**src/rtl/alu_cmd_sequencer.sv**
```systemverilog
// Request sequencer for a combinational N-bit ALU: buffers requests, issues them one at a
// time, returns the captured result and checks it against an internal reference.
module alu_cmd_sequencer #(
   parameter int N     = 4,
   parameter int DEPTH = 4
) (
   input  logic         clk,
   input  logic         reset,
   input  logic         req_valid,
   output logic         req_ready,
   input  logic [N-1:0] req_op1,
   input  logic [N-1:0] req_op2,
   input  logic [1:0]   req_opcode,
   output logic [N-1:0] alu_operand1,
   output logic [N-1:0] alu_operand2,
   output logic [1:0]   alu_operation,
   input  logic [N:0]   alu_result,
   output logic         rsp_valid,
   input  logic         rsp_ready,
   output logic [N:0]   rsp_result,
   output logic [1:0]   rsp_opcode,
   output logic         rsp_mismatch,
   output logic [7:0]   err_count
);
   localparam int AW = (DEPTH > 1) ? $clog2(DEPTH) : 1;
   localparam logic [AW:0] DEPTH_C = DEPTH[AW:0];

   typedef enum logic [1:0] {S_IDLE, S_ISSUE, S_CAPTURE, S_RESPOND} state_t;

   logic [N-1:0]  r_fifo_op1 [DEPTH];
   logic [N-1:0]  r_fifo_op2 [DEPTH];
   logic [1:0]    r_fifo_opc [DEPTH];
   logic [AW-1:0] r_wr_ptr;
   logic [AW-1:0] r_rd_ptr;
   logic [AW:0]   r_count;

   state_t        r_state;
   logic [N-1:0]  r_op1;
   logic [N-1:0]  r_op2;
   logic [1:0]    r_opc;
   logic          r_rsp_valid;
   logic [N:0]    r_rsp_result;
   logic [1:0]    r_rsp_opcode;
   logic          r_rsp_mismatch;
   logic [7:0]    r_err_count;

   logic          w_push;
   logic          w_pop;
   logic [N:0]    w_a;
   logic [N:0]    w_b;
   logic [N:0]    w_model;
   logic          w_mismatch;

   assign req_ready = (r_count < DEPTH_C);
   assign w_push    = req_valid && req_ready;
   assign w_pop     = (r_state == S_IDLE) && (r_count != '0);

   // Storage has no reset so it can map onto distributed/block RAM.
   always_ff @(posedge clk) begin
      if (w_push) begin
         r_fifo_op1[r_wr_ptr] <= req_op1;
         r_fifo_op2[r_wr_ptr] <= req_op2;
         r_fifo_opc[r_wr_ptr] <= req_opcode;
      end
   end

   always_ff @(posedge clk) begin
      if (reset) begin
         r_wr_ptr <= '0;
         r_rd_ptr <= '0;
         r_count  <= '0;
      end else begin
         if (w_push) r_wr_ptr <= r_wr_ptr + 1'b1;
         if (w_pop)  r_rd_ptr <= r_rd_ptr + 1'b1;
         case ({w_push, w_pop})
            2'b10:   r_count <= r_count + 1'b1;
            2'b01:   r_count <= r_count - 1'b1;
            default: r_count <= r_count;
         endcase
      end
   end

   assign w_a = {1'b0, r_op1};
   assign w_b = {1'b0, r_op2};

   always_comb begin
      w_model = '0;
      unique case (r_opc)
         2'b00:   w_model = w_a + w_b;
         2'b01:   w_model = w_a - w_b;
         2'b10:   w_model = w_a & w_b;
         default: w_model = w_a | w_b;
      endcase
   end

   assign w_mismatch = (alu_result != w_model);

   always_ff @(posedge clk) begin
      if (reset) begin
         r_state        <= S_IDLE;
         r_op1          <= '0;
         r_op2          <= '0;
         r_opc          <= '0;
         r_rsp_valid    <= 1'b0;
         r_rsp_result   <= '0;
         r_rsp_opcode   <= '0;
         r_rsp_mismatch <= 1'b0;
         r_err_count    <= '0;
      end else begin
         case (r_state)
            S_IDLE: begin
               if (w_pop) begin
                  r_op1   <= r_fifo_op1[r_rd_ptr];
                  r_op2   <= r_fifo_op2[r_rd_ptr];
                  r_opc   <= r_fifo_opc[r_rd_ptr];
                  r_state <= S_ISSUE;
               end
            end
            S_ISSUE: r_state <= S_CAPTURE;
            S_CAPTURE: begin
               r_rsp_result   <= alu_result;
               r_rsp_opcode   <= r_opc;
               r_rsp_mismatch <= w_mismatch;
               r_rsp_valid    <= 1'b1;
               if (w_mismatch && (r_err_count != 8'hFF))
                  r_err_count <= r_err_count + 1'b1;
               r_state <= S_RESPOND;
            end
            S_RESPOND: begin
               // Mismatch flag is only meaningful alongside a valid response.
               if (rsp_ready) begin
                  r_rsp_valid    <= 1'b0;
                  r_rsp_mismatch <= 1'b0;
                  r_state        <= S_IDLE;
               end
            end
            default: r_state <= S_IDLE;
         endcase
      end
   end

   assign alu_operand1  = r_op1;
   assign alu_operand2  = r_op2;
   assign alu_operation = r_opc;
   assign rsp_valid     = r_rsp_valid;
   assign rsp_result    = r_rsp_result;
   assign rsp_opcode    = r_rsp_opcode;
   assign rsp_mismatch  = r_rsp_mismatch;
   assign err_count     = r_err_count;

endmodule

```
**config.mk**
```make
export PLATFORM = ihp-sg13g2
export DESIGN_NAME = alu_cmd_sequencer
export DESIGN_NICKNAME = d
export VERILOG_FILES = /design/src/rtl/alu_cmd_sequencer.sv
export SDC_FILE = /design/constraint.sdc
export NUM_CORES = 1
export LEC_CHECK = 0
export ABC_AREA = 1
export BUFFER_PORTS_ARGS = -buffer_cell sg13g2_buf_2
export CAP_MARGIN = 20
export CORE_MARGIN = 20
export CORE_UTILIZATION = 57
export CTS_CLUSTER_SIZE = 6
export DETAILED_ROUTE_END_ITERATION = 8
export GPL_TIMING_DRIVEN = 0
export PLACE_DENSITY = 0.8
export REMOVE_ABC_BUFFERS = 1
export SLEW_MARGIN = 20
export SYNTH_ARGS = -nofsm -noshare
export SYNTH_HDL_FRONTEND = slang
export SYNTH_SLANG_ARGS = --single-unit
export TNS_END_PERCENT = 10
```
**constraint.sdc**
```tcl
create_clock -name clk -period 2.5 [get_ports clk]
set_input_delay 0.5 -clock clk [delete_from_list [all_inputs] [get_ports clk]]
set_output_delay 0.5 -clock clk [all_outputs]
set_load 0.01 [all_outputs]
```
==> flow_summary.html, run 1 <==
<table>
<tr><th>Metric</th><th>Value</th></tr>
<tr><th colspan="2">Run status</th></tr>
<tr><td>Outcome</td><td>complete, but fails checks</td></tr>
<tr><td>Failing checks</td><td>fanout limit</td></tr>
<tr><th colspan="2">STA</th></tr>
<tr><td>Layout Skew</td><td>6.36 ps</td></tr>
<tr><td># setup viols final</td><td>0</td></tr>
<tr><td>Tightest Pin Transition</td><td>225 ps</td></tr>
<tr><td>Unrepaired setup endpoints after global routing</td><td>false</td></tr>
<tr><td>Number of max-fanout violations in the final report</td><td>1</td></tr>
<tr><td>Max frequency</td><td>516 MHz</td></tr>
<tr><td>Slew HR</td><td>91.0%</td></tr>
<tr><td>Sum of negative setup slack</td><td>0 ps</td></tr>
<tr><td>Max-slew violation count</td><td>0</td></tr>
<tr><td>Minimum period implied by the final worst setup slack</td><td>1940 ps</td></tr>
<tr><td>Share of the clock period used by the worst path</td><td>77.5%</td></tr>
<tr><td>Hold violation total from the final report</td><td>0</td></tr>
<tr><th colspan="2">Clock tree</th></tr>
<tr><td>Number of buffers added by the clock tree synthesis step</td><td>17</td></tr>
<tr><td>Num Clock Sinks</td><td>76</td></tr>
<tr><td>Setup repair bufs after CTS</td><td>0</td></tr>
<tr><td>CTS max path bufs</td><td>2</td></tr>
<tr><td>Maximum level of the CTS H-tree</td><td>4</td></tr>
<tr><td>CTS tree</td><td>done</td></tr>
<tr><td>Clock root buffer</td><td>sg13g2_buf_4</td></tr>
<tr><td>Clock latency at the later pin of the worst-skew pair</td><td>between 300 and 400 ps</td></tr>
<tr><td>CTS clock-pin slew for the worst setup and hold paths</td><td>30 ps</td></tr>
<tr><td>Number of gates given a new drive strength after cts</td><td>0</td></tr>
<tr><td>Hold buffers post-CTS</td><td>0</td></tr>
<tr><th colspan="2">Setup path</th></tr>
<tr><td>Crit end category</td><td>flop</td></tr>
<tr><td>Element type at the critical path start</td><td>flop</td></tr>
<tr><td>Endpoint arrival time on the critical path</td><td>2150 ps</td></tr>
<tr><td>Crit-path max FO</td><td>8</td></tr>
<tr><td>Crit Path Class</td><td>reg -&gt; reg</td></tr>
<tr><td>Required time at the worst-slack endpoint</td><td>2710 ps</td></tr>
<tr><th colspan="2">Pwr</th></tr>
<tr><td>Power, Total</td><td>approximately 4.6 mW</td></tr>
<tr><td>Leakage power of the design</td><td>245 nW</td></tr>
<tr><td>P per Cell Area</td><td>between 500 and 600 mW/mm2</td></tr>
<tr><td>Max rail drop VDD</td><td>10.0 mV</td></tr>
<tr><th colspan="2">Yosys</th></tr>
<tr><td>Multiplexer share of the synthesized area</td><td>0%</td></tr>
<tr><td>Instance count of the mapped netlist</td><td>488</td></tr>
<tr><td>XOR/XNOR Fraction of Synth Area</td><td>1.24%</td></tr>
<tr><td>Main combinational cell family by area after synthesis</td><td>simple AND/OR/NAND/NOR gates</td></tr>
<tr><td>Proportion of synthesized chip area in sequential cells</td><td>52.9%</td></tr>
<tr><td>Yosys cell types</td><td>20</td></tr>
<tr><td>Synth Cell Area</td><td>0.00704 mm2</td></tr>
<tr><td>Area fraction in compound gates after synthesis</td><td>19.0%</td></tr>
<tr><td>Simple logic cell fraction of the synthesized area</td><td>about a fifth</td></tr>
<tr><td>Number of storage elements in the synthesis netlist</td><td>between 70 and 80</td></tr>
<tr><td>Yosys warnings</td><td>1</td></tr>
<tr><td>Mean instance size in the synthesized netlist</td><td>~14 um2</td></tr>
<tr><th colspan="2">Global routing</th></tr>
<tr><td>Largest net degree at the start of global routing</td><td>17</td></tr>
<tr><td>Vias in the first global route</td><td>~3.5k</td></tr>
<tr><td>Global-route wire length before repair</td><td>20300 um</td></tr>
<tr><td>Total routing resource utilization after global routing</td><td>7.89%</td></tr>
<tr><td>Initial antenna violation count</td><td>0</td></tr>
<tr><td>Total global routing overflow</td><td>0</td></tr>
<tr><th colspan="2">Cells and area</th></tr>
<tr><td>Layout area overhead</td><td>20.7%</td></tr>
<tr><td>Final #Nets</td><td>659</td></tr>
<tr><td>Number of diodes added for antenna fixing</td><td>0</td></tr>
<tr><td>Proportion of layout cells with a drive suffix above 1</td><td>between 10 and 15%</td></tr>
<tr><td>Post-route cell area</td><td>0.00850 mm2</td></tr>
<tr><th colspan="2">Floorplan</th></tr>
<tr><td>Horizontal extent of the die</td><td>151 um</td></tr>
<tr><td>TAP cells</td><td>0</td></tr>
<tr><td>Initial core utilization</td><td>60.0%</td></tr>
<tr><td>Number of placement rows</td><td>28</td></tr>
<tr><td>Core ar.</td><td>0.0117 mm2</td></tr>
<tr><td>Full die area</td><td>0.0228 mm2</td></tr>
<tr><td>Number of placed I/O pins</td><td>47</td></tr>
<tr><td>Die Y-Extent</td><td>151 um</td></tr>
<tr><th colspan="2">Route</th></tr>
<tr><td>DRC errors left</td><td>0</td></tr>
<tr><td>First-pass detailed-route iteration total</td><td>4</td></tr>
<tr><td>WL final</td><td>12600 um</td></tr>
<tr><td>Vias per inst</td><td>5.47</td></tr>
<tr><td>Initial detailed-routing violation count</td><td>243</td></tr>
<tr><td>DR WL/cell</td><td>19.7 um</td></tr>
<tr><td>Remaining number of nets flagged by the antenna check after routing</td><td>0</td></tr>
<tr><td>Vias</td><td>3510</td></tr>
<tr><th colspan="2">Hold path</th></tr>
<tr><td>Kind of path behind the tightest hold check</td><td>reg -&gt; reg</td></tr>
<tr><th colspan="2">Placement</th></tr>
<tr><td>Sum of net half-perimeters after detailed placement</td><td>9740 um</td></tr>
<tr><td>Quantity of I/O buffers inserted on ports</td><td>46</td></tr>
<tr><td>Placed Area</td><td>a little over 0.008 mm2</td></tr>
<tr><td>Placer Congestion</td><td>0.481</td></tr>
<tr><th colspan="2">Flow run</th></tr>
<tr><td>MaxCap Viol Count</td><td>0</td></tr>
</table>
==> through the flow <==
| stage | std cells | hold slack [ps] | utilization, % | setup WS [ps] |
|---|---|---|---|---|
| 2_1_floorplan | 543 | 268 | - | 966 |
| 3_3_place_gp | 589 | 278 | 66.9 | 702 |
| 3_5_place_dp | 621 | 281 | 68.9 | 609 |
| 4_1_cts | 642 | 292 | 72.4 | 581 |
| 5_1_grt | 642 | 287 | 72.4 | 378 |
| 6_report | 642 | 289 | 72.4 | 562 |
==> worst paths after layout <==
path                            startpoint                    endpoint  slack (ps)  cells after the start
max          alu_operation[1]$_SDFFE_PP0P_   err_count[6]$_SDFFE_PP0P_         560                     16
min reg2reg     r_fifo_op1[0][1]$_DFFE_PP_  r_fifo_op1[0][1]$_DFFE_PP_         290                      2
max reg2reg  alu_operation[1]$_SDFFE_PP0P_   err_count[6]$_SDFFE_PP0P_         560                     16
min             r_fifo_op1[0][1]$_DFFE_PP_  r_fifo_op1[0][1]$_DFFE_PP_         290                      2
==> placed cells by master (no fill, tap or decap), types with 4 or more instances in the layout <==
| master | n |
|---|---|
| sg13g2_o21ai_1 | 97 |
| sg13g2_nand2_1 | 86 |
| sg13g2_dfrbpq_1 | 76 |
| sg13g2_tiehi | 76 |
| sg13g2_inv_1 | 67 |
| sg13g2_a21oi_1 | 49 |
| sg13g2_buf_2 | 46 |
| sg13g2_nor2_1 | 34 |
| sg13g2_buf_1 | 32 |
| sg13g2_nand3_1 | 19 |
| sg13g2_buf_8 | 16 |
| sg13g2_nand2_2 | 11 |
| sg13g2_nor3_1 | 11 |
| sg13g2_xnor2_1 | 6 |
| sg13g2_nor2b_1 | 5 |
| sg13g2_nor2_2 | 4 |
==> flip-flops by register name, indices dropped and copies added, names as in the netlist <==
signal and flops:
alu_operand1 4, rsp_result 5, r_fifo_op2 16, rsp_opcode 2
rsp_valid 1, r_wr_ptr 2, r_state 2, err_count 8
r_count 3, r_fifo_opc 8, rsp_mismatch 1, r_rd_ptr 2
alu_operand2 4, alu_operation 2, r_fifo_op1 16
==> where the power goes <==
group	total, mW	internal [mW]	switching (mW)
clock	0.799	0.487	0.312
sequential	2.33	2.17	0.159
combinational	1.48	0.536	0.949
total	4.62	3.19	1.42
==> area by class of cell <==
cell class,count,area (um2)
tie,76,552
sequential,76,3720
clock inverter,4,21.8
inverter,66,368
clock buffer,17,392
timing repair buffer,78,650
fill,576,3230
multi-input combinational,325,2800
==> cells by family after synthesis <==
family	after synthesis
and+or+nand+nor	172
AOI/OAI and AO/OA	147
buffers and inverters	86
DFF	76
xor gates and xnor gates	6
other	1
==> layer usage <==
metal   share of wire (%)  wire, um  up-vias  track usage [%]
Metal5                  0         0        -                0
Metal4                3.4       428        0           0.0820
Metal3                 43      5420       88             11.9
Metal2                 54      6770     1542             20.6
Metal1                  -         -     1880                -
==> cells in the mapped netlist <==
cell type	instances	share of area (%)
sg13g2_dfrbpq_1	76	53
sg13g2_nand3_1	19	2.4
sg13g2_nand2b_1	1	0.13
sg13g2_nand2_2	11	1.7
sg13g2_nor2b_1	5	0.64
sg13g2_nor4_1	1	0.15
sg13g2_nand2_1	86	8.9
sg13g2_inv_2	2	0.21
sg13g2_o21ai_1	97	12
sg13g2_tiehi	1	0.10
sg13g2_nor2_2	4	0.62
sg13g2_buf_1	19	2.0
sg13g2_inv_1	63	4.9
sg13g2_a21o_1	1	0.18
sg13g2_xnor2_1	6	1.2
sg13g2_nor3_1	11	1.4
sg13g2_buf_2	1	0.13
sg13g2_a21oi_1	49	6.3
sg13g2_inv_4	1	0.15
sg13g2_nor2_1	34	3.5
==> critical path, stage by stage (launching register included) <==
cell and delay (ps):
sg13g2_dfrbpq_1 280, sg13g2_inv_4 80, sg13g2_nand2_2 70, sg13g2_nand3_1 160
sg13g2_nand3_1 80, sg13g2_a21oi_1 130, sg13g2_o21ai_1 140, sg13g2_nand2_1 120
sg13g2_nand3_1 80, sg13g2_nand3_1 100, sg13g2_nand2_2 60, sg13g2_nor2_2 30
sg13g2_nand2_2 50, sg13g2_buf_1 200, sg13g2_nand2_2 100, sg13g2_nand2_1 40
sg13g2_nor2b_1 90
(Power assumes the default switching activity.)
==> run 2: changes to the inputs <==
- clock period: 2.5 -> 1.9 ns (I/O delays scaled with it)
==> flow_summary.html, run 2 (same netlist as run 1, synthesis figures left out) <==
<table>
<tr><th>Metric</th><th>Value</th></tr>
<tr><th colspan="2">Run status</th></tr>
<tr><td>Outcome</td><td>complete, but fails checks (unchanged)</td></tr>
<tr><td>Failing checks</td><td>fanout limit (unchanged)</td></tr>
<tr><th colspan="2">STA</th></tr>
<tr><td>Tightest Pin Transition</td><td>225 ps (unchanged)</td></tr>
<tr><td>Hold violation total from the final report</td><td>0 (unchanged)</td></tr>
<tr><td># setup viols final</td><td>0 (unchanged)</td></tr>
<tr><td>Number of max-fanout violations in the final report</td><td>1 (unchanged)</td></tr>
<tr><td>Max-slew violation count</td><td>0 (unchanged)</td></tr>
<tr><td>Share of the clock period used by the worst path</td><td>91.4% (was 77.5%)</td></tr>
<tr><td>Layout Skew</td><td>6.44 ps (was 6.36 ps)</td></tr>
<tr><td>Sum of negative setup slack</td><td>0 ps (unchanged)</td></tr>
<tr><td>Slew HR</td><td>91.0% (unchanged)</td></tr>
<tr><td>Minimum period implied by the final worst setup slack</td><td>1740 ps (was 1940 ps)</td></tr>
<tr><td>Max frequency</td><td>576 MHz (was 516 MHz)</td></tr>
<tr><td>Final hold slack</td><td>185 ps (was 289 ps)</td></tr>
<tr><th colspan="2">Floorplan</th></tr>
<tr><td>TAP cells</td><td>0 (unchanged)</td></tr>
<tr><td>Die Y-Extent</td><td>151 um (unchanged)</td></tr>
<tr><td>Number of placement rows</td><td>28 (unchanged)</td></tr>
<tr><td>Horizontal extent of the die</td><td>151 um (unchanged)</td></tr>
<tr><td>Full die area</td><td>0.0228 mm2 (unchanged)</td></tr>
<tr><td>Core ar.</td><td>0.0117 mm2 (unchanged)</td></tr>
<tr><td>Number of placed I/O pins</td><td>47 (unchanged)</td></tr>
<tr><td>Initial core utilization</td><td>60.0% (unchanged)</td></tr>
<tr><th colspan="2">Pwr</th></tr>
<tr><td>Max rail drop VDD</td><td>13.2 mV (was 10.0 mV)</td></tr>
<tr><td>Power, Total</td><td>6.10 mW (was 4.62 mW)</td></tr>
<tr><td>P per Cell Area</td><td>716 mW/mm2 (was 543 mW/mm2)</td></tr>
<tr><td>Leakage power of the design</td><td>244 nW (was 245 nW)</td></tr>
<tr><th colspan="2">Route</th></tr>
<tr><td>Routed wl Metal3</td><td>5410 um (was 5420 um)</td></tr>
<tr><td>DR WL/cell</td><td>19.7 um (about the same)</td></tr>
<tr><td>DRC errors left</td><td>0 (unchanged)</td></tr>
<tr><td>Initial detailed-routing violation count</td><td>224 (was 243)</td></tr>
<tr><td>First-pass detailed-route iteration total</td><td>4 (unchanged)</td></tr>
<tr><td>Vias</td><td>3503 (was 3510)</td></tr>
<tr><td>Remaining number of nets flagged by the antenna check after routing</td><td>0 (unchanged)</td></tr>
<tr><td>Total length of routed Metal4 wires</td><td>411 um (was 428 um)</td></tr>
<tr><td>WL final</td><td>12700 um (was 12600 um)</td></tr>
<tr><td>Vias per inst</td><td>5.46 (was 5.47)</td></tr>
<tr><td>Metal2 Routed Length</td><td>6830 um (was 6770 um)</td></tr>
<tr><td>Highest routed metal layer</td><td>Metal5 (was Metal4)</td></tr>
<tr><th colspan="2">Placement</th></tr>
<tr><td>Quantity of I/O buffers inserted on ports</td><td>46 (unchanged)</td></tr>
<tr><td>Placer Congestion</td><td>0.481 (unchanged)</td></tr>
<tr><td>Sum of net half-perimeters after detailed placement</td><td>9740 um (unchanged)</td></tr>
<tr><td>Post-Place Cells</td><td>621 (unchanged)</td></tr>
<tr><th colspan="2">Setup path</th></tr>
<tr><td>Endpoint arrival time on the critical path</td><td>1950 ps (was 2150 ps)</td></tr>
<tr><td>Required time at the worst-slack endpoint</td><td>2110 ps (was 2710 ps)</td></tr>
<tr><td>Cell count of the worst reg-to-reg path</td><td>17 (was 16)</td></tr>
<tr><td>Crit end category</td><td>flop (unchanged)</td></tr>
<tr><td>Element type at the critical path start</td><td>flop (unchanged)</td></tr>
<tr><td>Crit-path max FO</td><td>8 (unchanged)</td></tr>
<tr><td>Crit Path Class</td><td>reg -&gt; reg (unchanged)</td></tr>
<tr><th colspan="2">Clock tree</th></tr>
<tr><td>Number of buffers added by the clock tree synthesis step</td><td>17 (unchanged)</td></tr>
<tr><td>Maximum level of the CTS H-tree</td><td>4 (unchanged)</td></tr>
<tr><td>Clock root buffer</td><td>sg13g2_buf_4 (unchanged)</td></tr>
<tr><td>Hold buffers post-CTS</td><td>0 (unchanged)</td></tr>
<tr><td>CTS clock-pin slew for the worst setup and hold paths</td><td>30 ps (about the same)</td></tr>
<tr><td>CTS max path bufs</td><td>2 (unchanged)</td></tr>
<tr><td>Clock latency at the later pin of the worst-skew pair</td><td>340 ps (about the same)</td></tr>
<tr><td>CTS tree</td><td>done (unchanged)</td></tr>
<tr><td>Num Clock Sinks</td><td>76 (unchanged)</td></tr>
<tr><th colspan="2">Cells and area</th></tr>
<tr><td>Final #Nets</td><td>659 (unchanged)</td></tr>
<tr><td>Top Registers</td><td>r_fifo_op1 x16, r_fifo_op2 x16 (unchanged)</td></tr>
<tr><td>Non-filler cells, final</td><td>642 (unchanged)</td></tr>
<tr><td>Util after Layout</td><td>72.6% (was 72.4%)</td></tr>
<tr><td>Number of diodes added for antenna fixing</td><td>0 (unchanged)</td></tr>
<tr><td>Most frequent cells in the layout</td><td>97 x sg13g2_o21ai_1, 84 x sg13g2_nand2_1, 76 x sg13g2_tiehi, 75 x sg13g2_dfrbpq_1, 67 x sg13g2_inv_1 (was 97 x sg13g2_o21ai_1, 86 x sg13g2_nand2_1, 76 x sg13g2_dfrbpq_1, 76 x sg13g2_tiehi, 67 x sg13g2_inv_1)</td></tr>
<tr><td>Proportion of layout cells with a drive suffix above 1</td><td>13.2% (was 12.6%)</td></tr>
<tr><td>Most common cell after layout, fill and taps aside</td><td>sg13g2_o21ai_1 (unchanged)</td></tr>
<tr><td>Layout area overhead</td><td>21.0% (was 20.7%)</td></tr>
<tr><th colspan="2">Global routing</th></tr>
<tr><td>Total global routing overflow</td><td>0 (unchanged)</td></tr>
<tr><td>Largest net degree at the start of global routing</td><td>17 (unchanged)</td></tr>
<tr><td>Vias in the first global route</td><td>3547 (unchanged)</td></tr>
<tr><td>Global-route wire length before repair</td><td>20300 um (unchanged)</td></tr>
<tr><td>Initial antenna violation count</td><td>0 (unchanged)</td></tr>
<tr><td>Total routing resource utilization after global routing</td><td>7.89% (unchanged)</td></tr>
<tr><th colspan="2">Hold path</th></tr>
<tr><td>Kind of path behind the tightest hold check</td><td>in -&gt; reg (was reg -&gt; reg)</td></tr>
<tr><td>Hold Crit Depth</td><td>2 (unchanged)</td></tr>
<tr><th colspan="2">Flow run</th></tr>
<tr><td>MaxCap Viol Count</td><td>0 (unchanged)</td></tr>
</table>
## run 2: final timing paths
| kind | to | slack [ps] | startpoint |
|---|---|---|---|
| hold / removal | r_rd_ptr[1]$_SDFFE_PP0P_ | 190 | reset |
| setup reg to reg | err_count[6]$_SDFFE_PP0P_ | 160 | alu_operation[1]$_SDFFE_PP0P_ |
| hold reg to reg | r_fifo_op1[0][1]$_DFFE_PP_ | 290 | r_fifo_op1[0][1]$_DFFE_PP_ |
| setup / recovery | err_count[6]$_SDFFE_PP0P_ | 160 | alu_operation[1]$_SDFFE_PP0P_ |
## run 2: where the power goes
group,internal (mW),switching [mW]
combinational,0.719,1.26
clock,0.640,0.410
sequential,2.86,0.211
total,4.22,1.88
## run 2: worst max-delay path, stage by stage, from the launching register on
cell and delay (ps):
sg13g2_dfrbpq_2 230, sg13g2_inv_4 60, sg13g2_nand2_2 100, sg13g2_nand3_1 100, sg13g2_nand3_1 100, sg13g2_a21oi_1 160
sg13g2_nor2_2 80, sg13g2_nor2b_1 90, sg13g2_nand2_1 80, sg13g2_nand3_1 70, sg13g2_nand3_1 100, sg13g2_nand2_2 60
sg13g2_nor2_2 30, sg13g2_nand2_2 50, sg13g2_buf_4 130, sg13g2_nand2_2 70, sg13g2_nand2_1 40, sg13g2_nor2b_1 90
## run 2: cell type report
class	count	area, um2
fill	576	3220
timing repair buffer	78	657
tie	76	552
multi-input combinational	325	2800
clock buffer	17	392
inverter	66	368
clock inverter	4	21.8
sequential	76	3720
## run 2: timing repair
action	in CTS	in global routing
pin swaps	0	2
gates resized for setup	1	4
endpoints found under the setup margin	3	9
setup buffers	0	0
## run 2: per-layer routing
| metal | vias to the layer above | GRT usage (%) |
|---|---|---|
| Metal1 | 1881 | - |
| Metal2 | 1535 | 20.6 |
| Metal3 | 85 | 11.9 |
| Metal4 | 2 | 0.0820 |
| Metal5 | - | 0 |
## run 2: through the flow
| stage | instance area [um2] | worst slack, ps |
|---|---|---|
| 3_3_place_gp | 7860 | 184 |
| 3_5_place_dp | 8090 | 8.62 |
| 2_1_floorplan | 7440 | 366 |
| 4_1_cts | 8500 | 56.4 |
| 6_report | 8520 | 163 |
| 5_1_grt | 8520 | -4.54 |
